[src/rtl/glyph_plotter.sv]
// Renders a latched 16x16 monochrome glyph into the 160x120 framebuffer,
// one registered write per cycle in row-major order, clipping off-screen pixels.
module glyph_plotter #(
    parameter int SCREEN_W = 160,
    parameter int SCREEN_H = 120
) (
    input  logic         clk,
    input  logic         reset,
    input  logic         start,
    input  logic [255:0] glyph_in,
    input  logic [7:0]   x_origin,
    input  logic [6:0]   y_origin,
    input  logic [2:0]   fg_colour,
    input  logic [2:0]   bg_colour,
    input  logic         transparent,
    output logic [7:0]   x,
    output logic [6:0]   y,
    output logic [2:0]   colour,
    output logic         plot,
    output logic         busy,
    output logic         done
);

    localparam logic [8:0] X_LIMIT = 9'(SCREEN_W);
    localparam logic [7:0] Y_LIMIT = 8'(SCREEN_H);

    typedef enum logic [1:0] {
        IDLE,
        DRAW,
        DONE
    } state_t;

    state_t       r_state;
    state_t       w_nextState;

    logic [255:0] r_glyph;
    logic [7:0]   r_xOrigin;
    logic [6:0]   r_yOrigin;
    logic [2:0]   r_fgColour;
    logic [2:0]   r_bgColour;
    logic         r_transparent;
    logic [7:0]   r_n;

    logic [7:0]   r_x;
    logic [6:0]   r_y;
    logic [2:0]   r_colour;
    logic         r_plot;
    logic         r_busy;
    logic         r_done;

    logic [8:0]   w_xSum;
    logic [7:0]   w_ySum;
    logic         w_inBounds;
    logic         w_bit;
    logic [7:0]   w_x;
    logic [6:0]   w_y;
    logic [2:0]   w_colour;
    logic         w_plot;
    logic         w_busy;
    logic         w_done;

    // Sums are one bit wider than the outputs so the clip test sees carries.
    assign w_xSum     = {1'b0, r_xOrigin} + {5'b0, r_n[3:0]};
    assign w_ySum     = {1'b0, r_yOrigin} + {4'b0, r_n[7:4]};
    assign w_inBounds = (w_xSum < X_LIMIT) && (w_ySum < Y_LIMIT);
    assign w_bit      = r_glyph[r_n];

    always_ff @(posedge clk) begin
        if (reset) begin
            r_state <= IDLE;
        end else begin
            r_state <= w_nextState;
        end
    end

    always_comb begin
        w_nextState = r_state;
        case (r_state)
            IDLE:    if (start) w_nextState = DRAW;
            DRAW:    if (r_n == 8'hFF) w_nextState = DONE;
            DONE:    w_nextState = IDLE;
            default: w_nextState = IDLE;
        endcase
    end

    always_comb begin
        w_x      = r_x;
        w_y      = r_y;
        w_colour = r_colour;
        w_plot   = 1'b0;
        w_busy   = (r_state != IDLE);
        w_done   = (r_state == DONE);
        if (r_state == DRAW) begin
            w_x      = w_xSum[7:0];
            w_y      = w_ySum[6:0];
            w_colour = w_bit ? r_fgColour : r_bgColour;
            w_plot   = w_inBounds && (w_bit || !r_transparent);
        end
    end

    // Glyph and colours are captured once so the caller may move on immediately.
    always_ff @(posedge clk) begin
        if (reset) begin
            r_glyph       <= '0;
            r_xOrigin     <= '0;
            r_yOrigin     <= '0;
            r_fgColour    <= '0;
            r_bgColour    <= '0;
            r_transparent <= 1'b0;
            r_n           <= '0;
        end else if (r_state == IDLE && start) begin
            r_glyph       <= glyph_in;
            r_xOrigin     <= x_origin;
            r_yOrigin     <= y_origin;
            r_fgColour    <= fg_colour;
            r_bgColour    <= bg_colour;
            r_transparent <= transparent;
            r_n           <= '0;
        end else if (r_state == DRAW) begin
            r_n <= r_n + 8'd1;
        end
    end

    always_ff @(posedge clk) begin
        if (reset) begin
            r_x      <= '0;
            r_y      <= '0;
            r_colour <= '0;
            r_plot   <= 1'b0;
            r_busy   <= 1'b0;
            r_done   <= 1'b0;
        end else begin
            r_x      <= w_x;
            r_y      <= w_y;
            r_colour <= w_colour;
            r_plot   <= w_plot;
            r_busy   <= w_busy;
            r_done   <= w_done;
        end
    end

    assign x      = r_x;
    assign y      = r_y;
    assign colour = r_colour;
    assign plot   = r_plot;
    assign busy   = r_busy;
    assign done   = r_done;

endmodule

[config.mk]
export PLATFORM = asap7
export DESIGN_NAME = glyph_plotter
export DESIGN_NICKNAME = d
export VERILOG_FILES = /design/src/rtl/glyph_plotter.sv
export SDC_FILE = /design/constraint.sdc
export NUM_CORES = 1
export LEC_CHECK = 0
export ABC_AREA = 1
export BUFFER_PORTS_ARGS = -buffer_cell BUFx2_ASAP7_75t_R
export CAP_MARGIN = 20
export CORE_MARGIN = 1
export CORE_UTILIZATION = 40
export CORNER = BC
export DETAILED_ROUTE_END_ITERATION = 7
export PLACE_DENSITY = 0.61
export SLEW_MARGIN = 20
export SYNTH_ARGS = -nofsm -noshare
export SYNTH_HDL_FRONTEND = slang
export SYNTH_SLANG_ARGS = --single-unit
[constraint.sdc]
# times in ps, capacitances in fF
create_clock -name clk -period 330 [get_ports clk]
set_clock_uncertainty 20 [all_clocks]
set_input_delay 49.5 -clock clk [delete_from_list [all_inputs] [get_ports clk]]
set_output_delay 49.5 -clock clk [all_outputs]
set_load 2 [all_outputs]
[asap7_excerpts/config.mk]
# Excerpt of asap7/config.mk
# A value set with ?= is a default, which the design's own settings replace.
export DONT_USE_CELLS          = *x1p*_ASAP7* *xp*_ASAP7*
export DONT_USE_CELLS          += SDF* ICG*
export MIN_ROUTING_LAYER       ?= M2
export MIN_CLK_ROUTING_LAYER   ?= M4
export MAX_ROUTING_LAYER       ?= M7
[asap7_excerpts/tech.lef]
# Excerpt of asap7/lef/asap7_tech_1x_201209.lef
LAYER M2
  TYPE ROUTING ;
  DIRECTION HORIZONTAL ;
  WIDTH 0.018 ;
  PITCH 0.045 0.036 ;
END M2
LAYER M3
  TYPE ROUTING ;
  DIRECTION VERTICAL ;
  PITCH 0.036 ;
  WIDTH 0.018 ;
END M3
LAYER M4
  TYPE ROUTING ;
  DIRECTION HORIZONTAL ;
  PITCH 0.048 ;
  WIDTH 0.024 ;
END M4
LAYER M5
  TYPE ROUTING ;
  DIRECTION VERTICAL ;
  PITCH 0.048 ;
  WIDTH 0.024 ;
END M5
LAYER M6
  TYPE ROUTING ;
  DIRECTION HORIZONTAL ;
  PITCH 0.064 ;
  WIDTH 0.032 ;
END M6
LAYER M7
  TYPE ROUTING ;
  DIRECTION VERTICAL ;
  PITCH 0.064 ;
  WIDTH 0.032 ;
  TYPE ROUTING ;
  DIRECTION VERTICAL ;
END M7
# Excerpt of asap7/lef/asap7sc7p5t_28_R_1x_220121a.lef
SITE asap7sc7p5t
  CLASS CORE ;
  SIZE 0.054 BY 0.270 ;
END asap7sc7p5t
[asap7_excerpts/setRC.tcl]
# Excerpt of asap7/setRC.tcl
# kohm/um and fF/um, for estimates until the routed wires are extracted.
set_layer_rc -layer M2 -resistance 4.62311E-02 -capacitance 1.84542E-01
set_layer_rc -layer M3 -resistance 3.63251E-02 -capacitance 1.53955E-01
set_layer_rc -layer M4 -resistance 2.03083E-02 -capacitance 1.89434E-01
set_layer_rc -layer M5 -resistance 1.93005E-02 -capacitance 1.71593E-01
set_layer_rc -layer M6 -resistance 1.18619E-02 -capacitance 1.76146E-01
set_layer_rc -layer M7 -resistance 1.25311E-02 -capacitance 1.47030E-01
set_wire_rc -signal -resistance 3.23151E-02 -capacitance 1.73323E-01
set_wire_rc -clock -resistance 5.13971E-02 -capacitance 1.44549E-01
[asap7_excerpts/cells.lib]
/* Parts of the Liberty data used for synthesis and timing (excerpt, values as in the source). It
   holds, for a selection of cell families, the type with the most total area after synthesis. It
   also covers part of the worst setup path after synthesis. Delay tables are given for some arcs of
   that path, cut to the rows and columns near its slews and loads. Of an arc's conditions, only
   those that set its delay on the path are kept. Units and nominal conditions, the same in each
   file, are given once. Everything else is left out. */
/* asap7/lib/NLDM/asap7sc7p5t_AO_RVT_FF_nldm_211120.lib.gz */
library (asap7sc7p5t_AO_RVT_FF_nldm_211120) {
  delay_model : table_lookup;
  capacitive_load_unit (1,ff);
  leakage_power_unit : "1pW";
  time_unit : "1ps";
  voltage_unit : "1V";
  input_threshold_pct_fall : 50;
  input_threshold_pct_rise : 50;
  nom_temperature : 0;
  nom_voltage : 0.77;
  output_threshold_pct_fall : 50;
  output_threshold_pct_rise : 50;
  slew_lower_threshold_pct_fall : 10;
  slew_lower_threshold_pct_rise : 10;
  slew_upper_threshold_pct_fall : 90;
  slew_upper_threshold_pct_rise : 90;
  operating_conditions (PVT_0P77V_0C) {
    process : 1;
    temperature : 0;
    voltage : 0.77;
  }
  lu_table_template (delay_template_7x7_x1) {
    variable_1 : input_net_transition;
    variable_2 : total_output_net_capacitance;
  }
  cell (AO22x1_ASAP7_75t_R) {
    area : 0.13122;
    leakage_power () {
      value : 71.8776;
    }
    pin (Y) {
      direction : output;
      function : "(A1 * A2) + (B1 * B2)";
    }
    pin (A1) {
      direction : input;
      capacitance : 0.415121;
      rise_capacitance : 0.415121;
      fall_capacitance : 0.414887;
    }
    pin (A2) {
      direction : input;
      capacitance : 0.451093;
      rise_capacitance : 0.445555;
      fall_capacitance : 0.451093;
    }
    pin (B1) {
      direction : input;
      capacitance : 0.439486;
      rise_capacitance : 0.439486;
      fall_capacitance : 0.434294;
    }
    pin (B2) {
      direction : input;
      capacitance : 0.466129;
      rise_capacitance : 0.466129;
      fall_capacitance : 0.465552;
    }
  }
  cell (AOI22x1_ASAP7_75t_R) {
    area : 0.1458;
    pin (Y) {
      direction : output;
      function : "(!A1 * !B1) + (!A1 * !B2) + (!A2 * !B1) + (!A2 * !B2)";
      timing () {
        related_pin : "B2";
        timing_sense : negative_unate;
        timing_type : combinational;
        when : "(!A1 * A2 * B1)";
        cell_rise (delay_template_7x7_x1) {
          index_1 ("5, 10, 20, 40");
          index_2 ("0.72, 1.44");
          values ( \
            "8.82353, 10.7459", \
            "9.95373, 11.8858", \
            "11.7373, 13.9748", \
            "14.4837, 17.0654" \
          );
        }
      }
    }
    pin (A1) {
      direction : input;
      capacitance : 1.19891;
      rise_capacitance : 1.19891;
      fall_capacitance : 1.18192;
    }
    pin (A2) {
      direction : input;
      capacitance : 1.33496;
      rise_capacitance : 1.33496;
      fall_capacitance : 1.33453;
    }
    pin (B1) {
      direction : input;
      capacitance : 1.10319;
      rise_capacitance : 1.10246;
      fall_capacitance : 1.10319;
    }
    pin (B2) {
      direction : input;
      capacitance : 1.24856;
      rise_capacitance : 1.23395;
      fall_capacitance : 1.24856;
    }
  }
}
/* asap7/lib/NLDM/asap7sc7p5t_INVBUF_RVT_FF_nldm_220122.lib.gz */
library (asap7sc7p5t_INVBUF_RVT_FF_nldm_211120) {
  lu_table_template (delay_template_7x7_x1) {
    variable_1 : input_net_transition;
    variable_2 : total_output_net_capacitance;
  }
  cell (BUFx2_ASAP7_75t_R) {
    area : 0.0729;
    pin (Y) {
      direction : output;
      function : "A";
      timing () {
        related_pin : "A";
        timing_sense : positive_unate;
        timing_type : combinational;
        cell_fall (delay_template_7x7_x1) {
          index_1 ("10, 20");
          index_2 ("11.52, 23.04");
          values ( \
            "27.9712, 41.4448", \
            "31.066, 44.5322" \
          );
        }
      }
    }
    pin (A) {
      direction : input;
      capacitance : 0.577042;
      rise_capacitance : 0.577042;
      fall_capacitance : 0.576706;
    }
  }
  cell (INVx1_ASAP7_75t_R) {
    area : 0.04374;
    leakage_power () {
      value : 32.6162;
    }
    pin (Y) {
      direction : output;
      function : "!A";
    }
    pin (A) {
      direction : input;
      capacitance : 0.683716;
      rise_capacitance : 0.683678;
      fall_capacitance : 0.683716;
    }
  }
}
/* asap7/lib/NLDM/asap7sc7p5t_SIMPLE_RVT_FF_nldm_211120.lib.gz */
library (asap7sc7p5t_SIMPLE_RVT_FF_nldm_250407) {
  lu_table_template (delay_template_7x7) {
    variable_1 : input_net_transition;
    variable_2 : total_output_net_capacitance;
  }
  cell (AND3x2_ASAP7_75t_R) {
    area : 0.10206;
    pin (Y) {
      direction : output;
      function : "(A * B * C)";
      timing () {
        related_pin : "B";
        timing_sense : positive_unate;
        timing_type : combinational;
        cell_rise (delay_template_7x7) {
          index_1 ("5, 10");
          index_2 ("1.44, 2.88, 5.76");
          values ( \
            "20.4906, 23.4198, 28.2793", \
            "21.4611, 24.3906, 29.2467" \
          );
        }
      }
    }
    pin (A) {
      direction : input;
      capacitance : 0.654126;
      rise_capacitance : 0.653265;
      fall_capacitance : 0.654126;
    }
    pin (B) {
      direction : input;
      capacitance : 0.612335;
      rise_capacitance : 0.612335;
      fall_capacitance : 0.60135;
    }
    pin (C) {
      direction : input;
      capacitance : 0.645518;
      rise_capacitance : 0.645518;
      fall_capacitance : 0.633676;
    }
  }
  cell (FAx1_ASAP7_75t_R) {
    area : 0.20412;
    pin (CON) {
      direction : output;
      function : "(!A * !B) + (!A * !CI) + (!B * !CI)";
      timing () {
        related_pin : "B";
        timing_sense : negative_unate;
        timing_type : combinational;
        when : "(!A * CI)";
        cell_rise (delay_template_7x7) {
          index_1 ("20, 40, 80");
          index_2 ("2.88, 5.76");
          values ( \
            "30.7468, 45.6211", \
            "36.9912, 51.918", \
            "47.7828, 64.6741" \
          );
        }
      }
    }
    pin (SN) {
      direction : output;
      function : "(A * B * !CI) + (A * !B * CI) + (!A * B * CI) + (!A * !B * !CI)";
    }
    pin (A) {
      direction : input;
      capacitance : 2.04328;
      rise_capacitance : 2.04328;
      fall_capacitance : 2.0414;
    }
    pin (B) {
      direction : input;
      capacitance : 2.24198;
      rise_capacitance : 2.23871;
      fall_capacitance : 2.24198;
    }
    pin (CI) {
      direction : input;
      capacitance : 1.65129;
      rise_capacitance : 1.64904;
      fall_capacitance : 1.65129;
    }
  }
  cell (NAND2x1_ASAP7_75t_R) {
    area : 0.08748;
    cell_leakage_power : 73.0228;
    leakage_power () {
      value : 73.0228;
    }
    pin (Y) {
      direction : output;
      function : "(!A) + (!B)";
    }
    pin (A) {
      direction : input;
      capacitance : 1.07898;
      rise_capacitance : 1.07898;
      fall_capacitance : 1.04531;
    }
    pin (B) {
      direction : input;
      capacitance : 1.08055;
      rise_capacitance : 1.07894;
      fall_capacitance : 1.08055;
    }
  }
  cell (NOR2x1_ASAP7_75t_R) {
    area : 0.08748;
    cell_leakage_power : 45.8729;
    leakage_power () {
      value : 45.8729;
    }
    pin (Y) {
      direction : output;
      function : "(!A * !B)";
      timing () {
        related_pin : "B";
        timing_sense : negative_unate;
        timing_type : combinational;
        cell_fall (delay_template_7x7) {
          index_1 ("10, 20");
          index_2 ("1.44, 2.88");
          values ( \
            "9.07232, 12.5792", \
            "11.4265, 15.6103" \
          );
        }
      }
    }
    pin (A) {
      direction : input;
      capacitance : 1.08944;
      rise_capacitance : 1.05275;
      fall_capacitance : 1.08944;
    }
    pin (B) {
      direction : input;
      capacitance : 1.10419;
      rise_capacitance : 1.10419;
      fall_capacitance : 1.10223;
    }
  }
}
/* asap7/lib/NLDM/asap7sc7p5t_SEQ_RVT_FF_nldm_220123.lib */
library (asap7sc7p5t_SEQ_RVT_FF_nldm_220123) {
  cell (DFFHQNx1_ASAP7_75t_R) {
    area : 0.2916;
    leakage_power () {
      value : 150.698;
    }
    pin (QN) {
      direction : output;
      function : "IQN";
    }
    pin (CLK) {
      direction : input;
      capacitance : 0.52201;
      rise_capacitance : 0.517449;
      fall_capacitance : 0.52201;
    }
    pin (D) {
      direction : input;
      capacitance : 0.62135;
      rise_capacitance : 0.62135;
      fall_capacitance : 0.619256;
    }
    ff (IQN,IQNN) {
      clocked_on : "CLK";
      next_state : "!D";
    }
  }
}
-- The excerpt's cells in the synthesized netlist
- cells by type (cell ; number ; area of all instances (µm²)):
    DFFHQNx1 ; 309 ; 90.104
    AO22x1 ; 280 ; 36.742
    INVx1 ; 342 ; 14.959
    NAND2x1 ; 158 ; 13.822
    NOR2x1 ; 126 ; 11.022
    BUFx2 ; 80 ; 5.832
    FAx1 ; 4 ; 0.816
    AOI22x1 ; 1 ; 0.146
    AND3x2 ; 1 ; 0.102
    types not in the excerpt (25) ; 401 ; 47.093
    total ; 1702 ; 220.639

-- Slew, load and delay along the worst setup path after synthesis
OpenSTA, ideal clock, no wires.
- path kind: register -> register
- clock arrival at the launching flip-flop: 0.0 ps
- arcs (cell ; arc ; edges ; input slew (ps) ; fanout ; load capacitance (fF) ; arc delay (ps) ; arrival at the output (ps)):
    DFFHQNx1 ; CLK to QN ; rise to rise ; 0.0 ; 1 ; 0.58 ; 31.5 ; 31.5
    BUFx2 ; A to Y ; rise to rise ; 11.7 ; 9 ; 10.79 ; 28.0 ; 59.5
    INVx1 ; A to Y ; rise to fall ; 34.7 ; 2 ; 1.96 ; 14.2 ; 73.7
    BUFx2 ; A to Y ; fall to fall ; 17.4 ; 10 ; 11.93 ; 30.8 ; 104.4
    FAx1 ; B to CON ; fall to rise ; 32.2 ; 3 ; 3.42 ; 37.4 ; 141.8
    INVx1 ; A to Y ; rise to fall ; 56.0 ; 1 ; 1.25 ; 13.3 ; 155.1
    AOI22x1 ; B2 to Y ; fall to rise ; 17.3 ; 1 ; 0.44 ; 10.4 ; 165.5
    AO22x1 ; B1 to Y ; rise to rise ; 16.9 ; 2 ; 2.02 ; 21.4 ; 186.9
    NOR2x1 ; B to Y ; rise to fall ; 16.8 ; 2 ; 2.08 ; 12.4 ; 199.3
    NAND2x1 ; B to Y ; fall to rise ; 16.9 ; 2 ; 1.49 ; 12.1 ; 211.4
    XOR2x2 ; A to Y ; rise to rise ; 15.8 ; 2 ; 1.75 ; 27.0 ; 238.4
    OR4x1 ; A to Y ; rise to rise ; 9.9 ; 1 ; 0.61 ; 11.2 ; 249.6
    AND3x2 ; B to Y ; rise to rise ; 6.6 ; 1 ; 0.62 ; 19.1 ; 268.7
- arrival time: 268.7 ps
- required time: 294.8 ps
- path slack: 26.1 ps

==> out/qor_table.md <==
| Parameter | This run | Unit |
|:---|:---|:---|
| Number of remaining DRC errors | 0 | - |
| Routability-driven placement congestion ratio | 0.5462 | - |
| Vias per cell | 6.422 | - |
| Pin count of the biggest net entering global routing | 71 | - |
| Unrepaired setup endpoints after global routing | false | - |
| Dpl cell area | 242.5 | sq um |
| Status | complete, no violations | - |
| Overall Global Routing Usage | 0.1033 | - |
| Normalized max-slew margin | 0.6734 | - |
| Post-Synthesis Mean Instance Area | 0.1296 | sq um |
| Layout-stage area growth over the synthesis result | 41.19 | % |
| Final setup vio count | 0 | - |
| Highest cell delay on the worst timing path | 59 | ps |
| Number of nets with antenna violations after routing | 0 | - |
| Core region area | 544.2 | sq um |
| Startpoint kind of the worst setup timing path | register | - |
| Gate Count Post-Synth | 1702 | - |
| Syn_nets | 1987 | - |
| Worst-skew pair later-pin latency | 70 | ps |
| Worst slack after detailed placement | 8.934 | ps |
| Setup TNS after final layout | 0 | ps |
| Max-slew violation count | 0 | - |
| Vias in the first global route | 16.30k | - |
| Total non-filler cell area in the finished layout | 311.5 | sq um |
| Overall die height | 25.49 | um |
| Crit path max-delay family | simple AND/OR/NAND/NOR gates | - |
| Master of the slowest instance on the critical path | DFFHQNx3_ASAP7_75t_R | - |
| Endpoint with the worst hold slack | r_glyph[212] | - |
| Worst reg-to-reg setup slack | 18 | ps |
| Power Internal | 2.594 | mW |
| First-pass detailed-route iteration total | 3 | - |
| Final Cycle Share | 0.9445 | - |
| Number of hold violations in the final report | 0 | - |
| Final Core Density | 0.5725 | - |
| Clock network power share | 0.332 | - |
| End of the worst register-to-register path | plot | - |
| Initial standard-cell utilization of the core | 0.4054 | - |
| Post-Route WL | 6.012 | mm |
| Final net count | 3071 | - |
| Ys Warns | 1 | - |
| Reg2Reg Depth | 13 | - |
| Post-synthesis cell type with the largest combined area | DFFHQNx1_ASAP7_75t_R | - |
| Number of rows in the core area | 86 | - |
| Seq/Total Area, Yosys | 0.4084 | - |
| Root buffer cell | BUFx8_ASAP7_75t_R | - |
| Clock buffer depth | 3 | - |
| Portion of total power attributed to sequential cells | 0.454 | - |
| Clock-pin slew on the worst setup and hold paths | 14 | ps |
| Measured slew at the worst slew-check pin | 104.5 | ps |
| Main area contributors after synthesis | DFFHQNx1_ASAP7_75t_R 41%, AO22x1_ASAP7_75t_R 17%, INVx1_ASAP7_75t_R 6.8% | - |
| Sinks on Clock Net | 309 | - |
| Number of setup buffers added after CTS | 0 | - |
| FMAX | 3208 | MHz |
| R2R Path Start | r_n[0] | - |
| Boundary pin count | 302 | - |
| Psw | 0.9295 | mW |
| Routed length per instance | 2.024 | um |
| M2 wire length | 2.373 | mm |
| Part of the total power dissipated in combinational logic | 0.214 | - |
| Switching part of the total power | 0.2638 | - |
| Number of CTS-inserted buffers | 18 | - |
| DIE WIDTH | 25.49 | um |
| M3 WL post-DR | 2.957 | mm |
| Routed via count | 19.07k | - |
| Yosys top cell area share | 0.4084 | - |
| Synthesis-stage register bit count | 309 | - |
| Tmin final | 311.7 | ps |
| Remaining global-route overflow | 0 | - |
| Non-filler cells, final | 2970 | - |
| Data required time of the worst path | 370 | ps |
| Start point of the worst min-delay path | glyph_in[212] | - |
| TritonCTS clock tree | done | - |
| Crit Path Max Fanout | 59 | - |
| Number of H-tree levels | 1 | - |
| Fraction of final layout cells with drive strength greater than 1 | 0.4643 | - |
| Worst vdd ir | 0.004741 | V |
| Total instance count after detailed placement | 2102 | - |
| Tightest hold margin | 2.485 | ps |
| HPWL Detailed | 3.882 | mm |
| Setup slack after layout | 18.31 | ps |
| Iter 0 DRT Violations | 324 | - |
| Min-delay worst type | in -> reg | - |
| Power Dens Cells | 11310 | nW/um^2 |
| Number of max-capacitance violations reported | 0 | - |
| M4 layer wire length in the routed design | 509 | um |
| Synthesized area | 220.6 | sq um |
| First-pass GRT wire length | 8.617 | mm |
| Worst hold path stage count | 4 | - |
| Design Power | 3.523 | mW |
| Element type at the critical path end | register | - |
| Leakage power summed over all cells | 186.9 | nW |
| Ant diodes | 0 | - |
| Buf/Inv on CP | 3 | - |
| Kind of critical path | reg -> reg | - |
| # port buffers | 301 | - |
| Number of library cell types mapped by synthesis | 34 | - |
| Die area | 649.5 | sq um |
| CP cell instances | BUFx24, BUFx6f, NOR2x1, AOI211x1, OAI21x1, NOR2x1, INVx1, AOI21x1, NAND2x1, AOI21x1, NOR2x2, AO21x1, AND3x2 | - |
| Crit path DAT | 352 | ps |
[routing by layer]
metal,vias to the layer above,track usage,part of all wire
M1,7741,-,-
M2,10150,0.2494,0.39
M3,990,0.2087,0.49
M4,189,0.02460,0.085
M5,0,0.01910,0.029
M6,0,0,0
M7,-,0,0
[worst reg2reg max path, stage delays in order (launching register included)]
cell and delay [ps]:
DFFHQNx3_ASAP7_75t_R 59, BUFx24_ASAP7_75t_R 29, BUFx6f_ASAP7_75t_R 28, NOR2x1_ASAP7_75t_R 31, AOI211x1_ASAP7_75t_R 12, OAI21x1_ASAP7_75t_R 16
NOR2x1_ASAP7_75t_R 14, INVx1_ASAP7_75t_R 10, AOI21x1_ASAP7_75t_R 9, NAND2x1_ASAP7_75t_R 12, AOI21x1_ASAP7_75t_R 13, NOR2x2_ASAP7_75t_R 15
AO21x1_ASAP7_75t_R 18, AND3x2_ASAP7_75t_R 19
[cell usage in the layout, fill, tap and decap left out, types with 2 or more instances in the layout]
cell                  synthesis  routed
AO22x1_ASAP7_75t_R          280     280
BUFx2_ASAP7_75t_R            80    1137
NOR2x1_ASAP7_75t_R          126     126
BUFx8_ASAP7_75t_R             0       3
OAI21x1_ASAP7_75t_R          89      89
INVx4_ASAP7_75t_R             2       2
NAND3x1_ASAP7_75t_R           5       5
NOR2x2_ASAP7_75t_R            2       2
OA21x2_ASAP7_75t_R           40      40
INVx1_ASAP7_75t_R           342     341
AND3x1_ASAP7_75t_R           23      22
BUFx4f_ASAP7_75t_R           15       2
BUFx3_ASAP7_75t_R            12      28
OA211x2_ASAP7_75t_R           5       5
NAND2x1_ASAP7_75t_R         158     156
BUFx6f_ASAP7_75t_R           11      21
AOI211x1_ASAP7_75t_R         29      29
AND2x2_ASAP7_75t_R            7       7
BUFx16f_ASAP7_75t_R           0      16
AO21x1_ASAP7_75t_R           51      51
BUFx12_ASAP7_75t_R            0       6
BUFx24_ASAP7_75t_R            0       2
FAx1_ASAP7_75t_R              4       4
INVx3_ASAP7_75t_R             1       4
XOR2x2_ASAP7_75t_R           11      11
DFFHQNx1_ASAP7_75t_R        309     307
AOI21x1_ASAP7_75t_R          84      84
INVx5_ASAP7_75t_R             0       2
NAND2x2_ASAP7_75t_R           2       4
[what timing repair did]
item | CTS | global route
endpoints found under the hold margin | 287 | 144
setup endpoints to repair | 0 | 6
resized for setup | 0 | 2
hold buffers | 429 | 407
[sequential cells by signal (all words and copies together) (netlist names), 2 cells and up]
register and flops:
colour 3, r_bgColour 3, r_fgColour 3, r_glyph 256, r_n 8, r_state 2
r_xOrigin 8, r_yOrigin 7, x 8, y 7
[how the worst max path moves through the flow]
stage	endpoint	slack, ps	cells past startpoint	startpoint
floorplan	plot	26	12	r_n[5]
global placement	plot	25	13	r_n[0]
detailed placement	plot	9	13	r_n[0]
CTS	colour[0]	18	14	r_n[0]
global route	colour[0]	5	14	r_n[0]
finish	plot	18	13	r_n[0]
[cells in the mapped netlist]
cell type and n:
DFFHQNx1_ASAP7_75t_R 309, BUFx4f_ASAP7_75t_R 15, BUFx2_ASAP7_75t_R 80, AND4x1_ASAP7_75t_R 1, NAND2x1_ASAP7_75t_R 158, OAI21x1_ASAP7_75t_R 89
AND2x2_ASAP7_75t_R 7, OAI22x1_ASAP7_75t_R 1, OA211x2_ASAP7_75t_R 5, XNOR2x2_ASAP7_75t_R 1, INVx1_ASAP7_75t_R 342, AOI21x1_ASAP7_75t_R 84
AND3x1_ASAP7_75t_R 23, OA22x2_ASAP7_75t_R 1, BUFx5_ASAP7_75t_R 1, AND3x2_ASAP7_75t_R 1, AOI211x1_ASAP7_75t_R 29, BUFx6f_ASAP7_75t_R 11
FAx1_ASAP7_75t_R 4, XOR2x2_ASAP7_75t_R 11, NOR2x1_ASAP7_75t_R 126, AO21x1_ASAP7_75t_R 51, NAND2x2_ASAP7_75t_R 2, OA21x2_ASAP7_75t_R 40
INVx3_ASAP7_75t_R 1, OR4x1_ASAP7_75t_R 1, INVx4_ASAP7_75t_R 2, AOI221x1_ASAP7_75t_R 1, BUFx12f_ASAP7_75t_R 5, AOI22x1_ASAP7_75t_R 1
NAND3x1_ASAP7_75t_R 5, BUFx3_ASAP7_75t_R 12, NOR2x2_ASAP7_75t_R 2, AO22x1_ASAP7_75t_R 280
[layout make-up]
cell class	instances	area (sq um)
Sequential cell	309	90.15
Inverter	345	15.24
Clock buffer	27	7.290
Tap cell	172	5.016
Timing Repair Buffer	1188	89.27
Clock inverter	5	0.6707
Fill cell	2628	232.7
Multi-Input combinational cell	924	103.9
[cell families after synthesis]
family | after synthesis | synth area share
AO/OA/AOI/OAI | 582 | 0.3252
XOR/XNOR | 12 | 0.008723
adder cells (fa/ha/maj) | 4 | 0.003701
buffers and inverters | 469 | 0.1218
flip-flops | 309 | 0.4084
AND/OR/NAND/NOR | 326 | 0.1322
[power by group through the flow]
| stage | Combinational [mW] | Clock [mW] | Sequential, mW |
|---|---|---|---|
| finish | 0.754 | 1.17 | 1.60 |
| CTS | 0.633 | 1.17 | 1.60 |
| global route | 0.789 | 1.22 | 1.60 |
| floorplan | 0.403 | 0 | 1.64 |
| detailed placement | 0.512 | 0 | 1.65 |
| global placement | 0.509 | 0 | 1.65 |
Power figures use the tool's default switching activity.
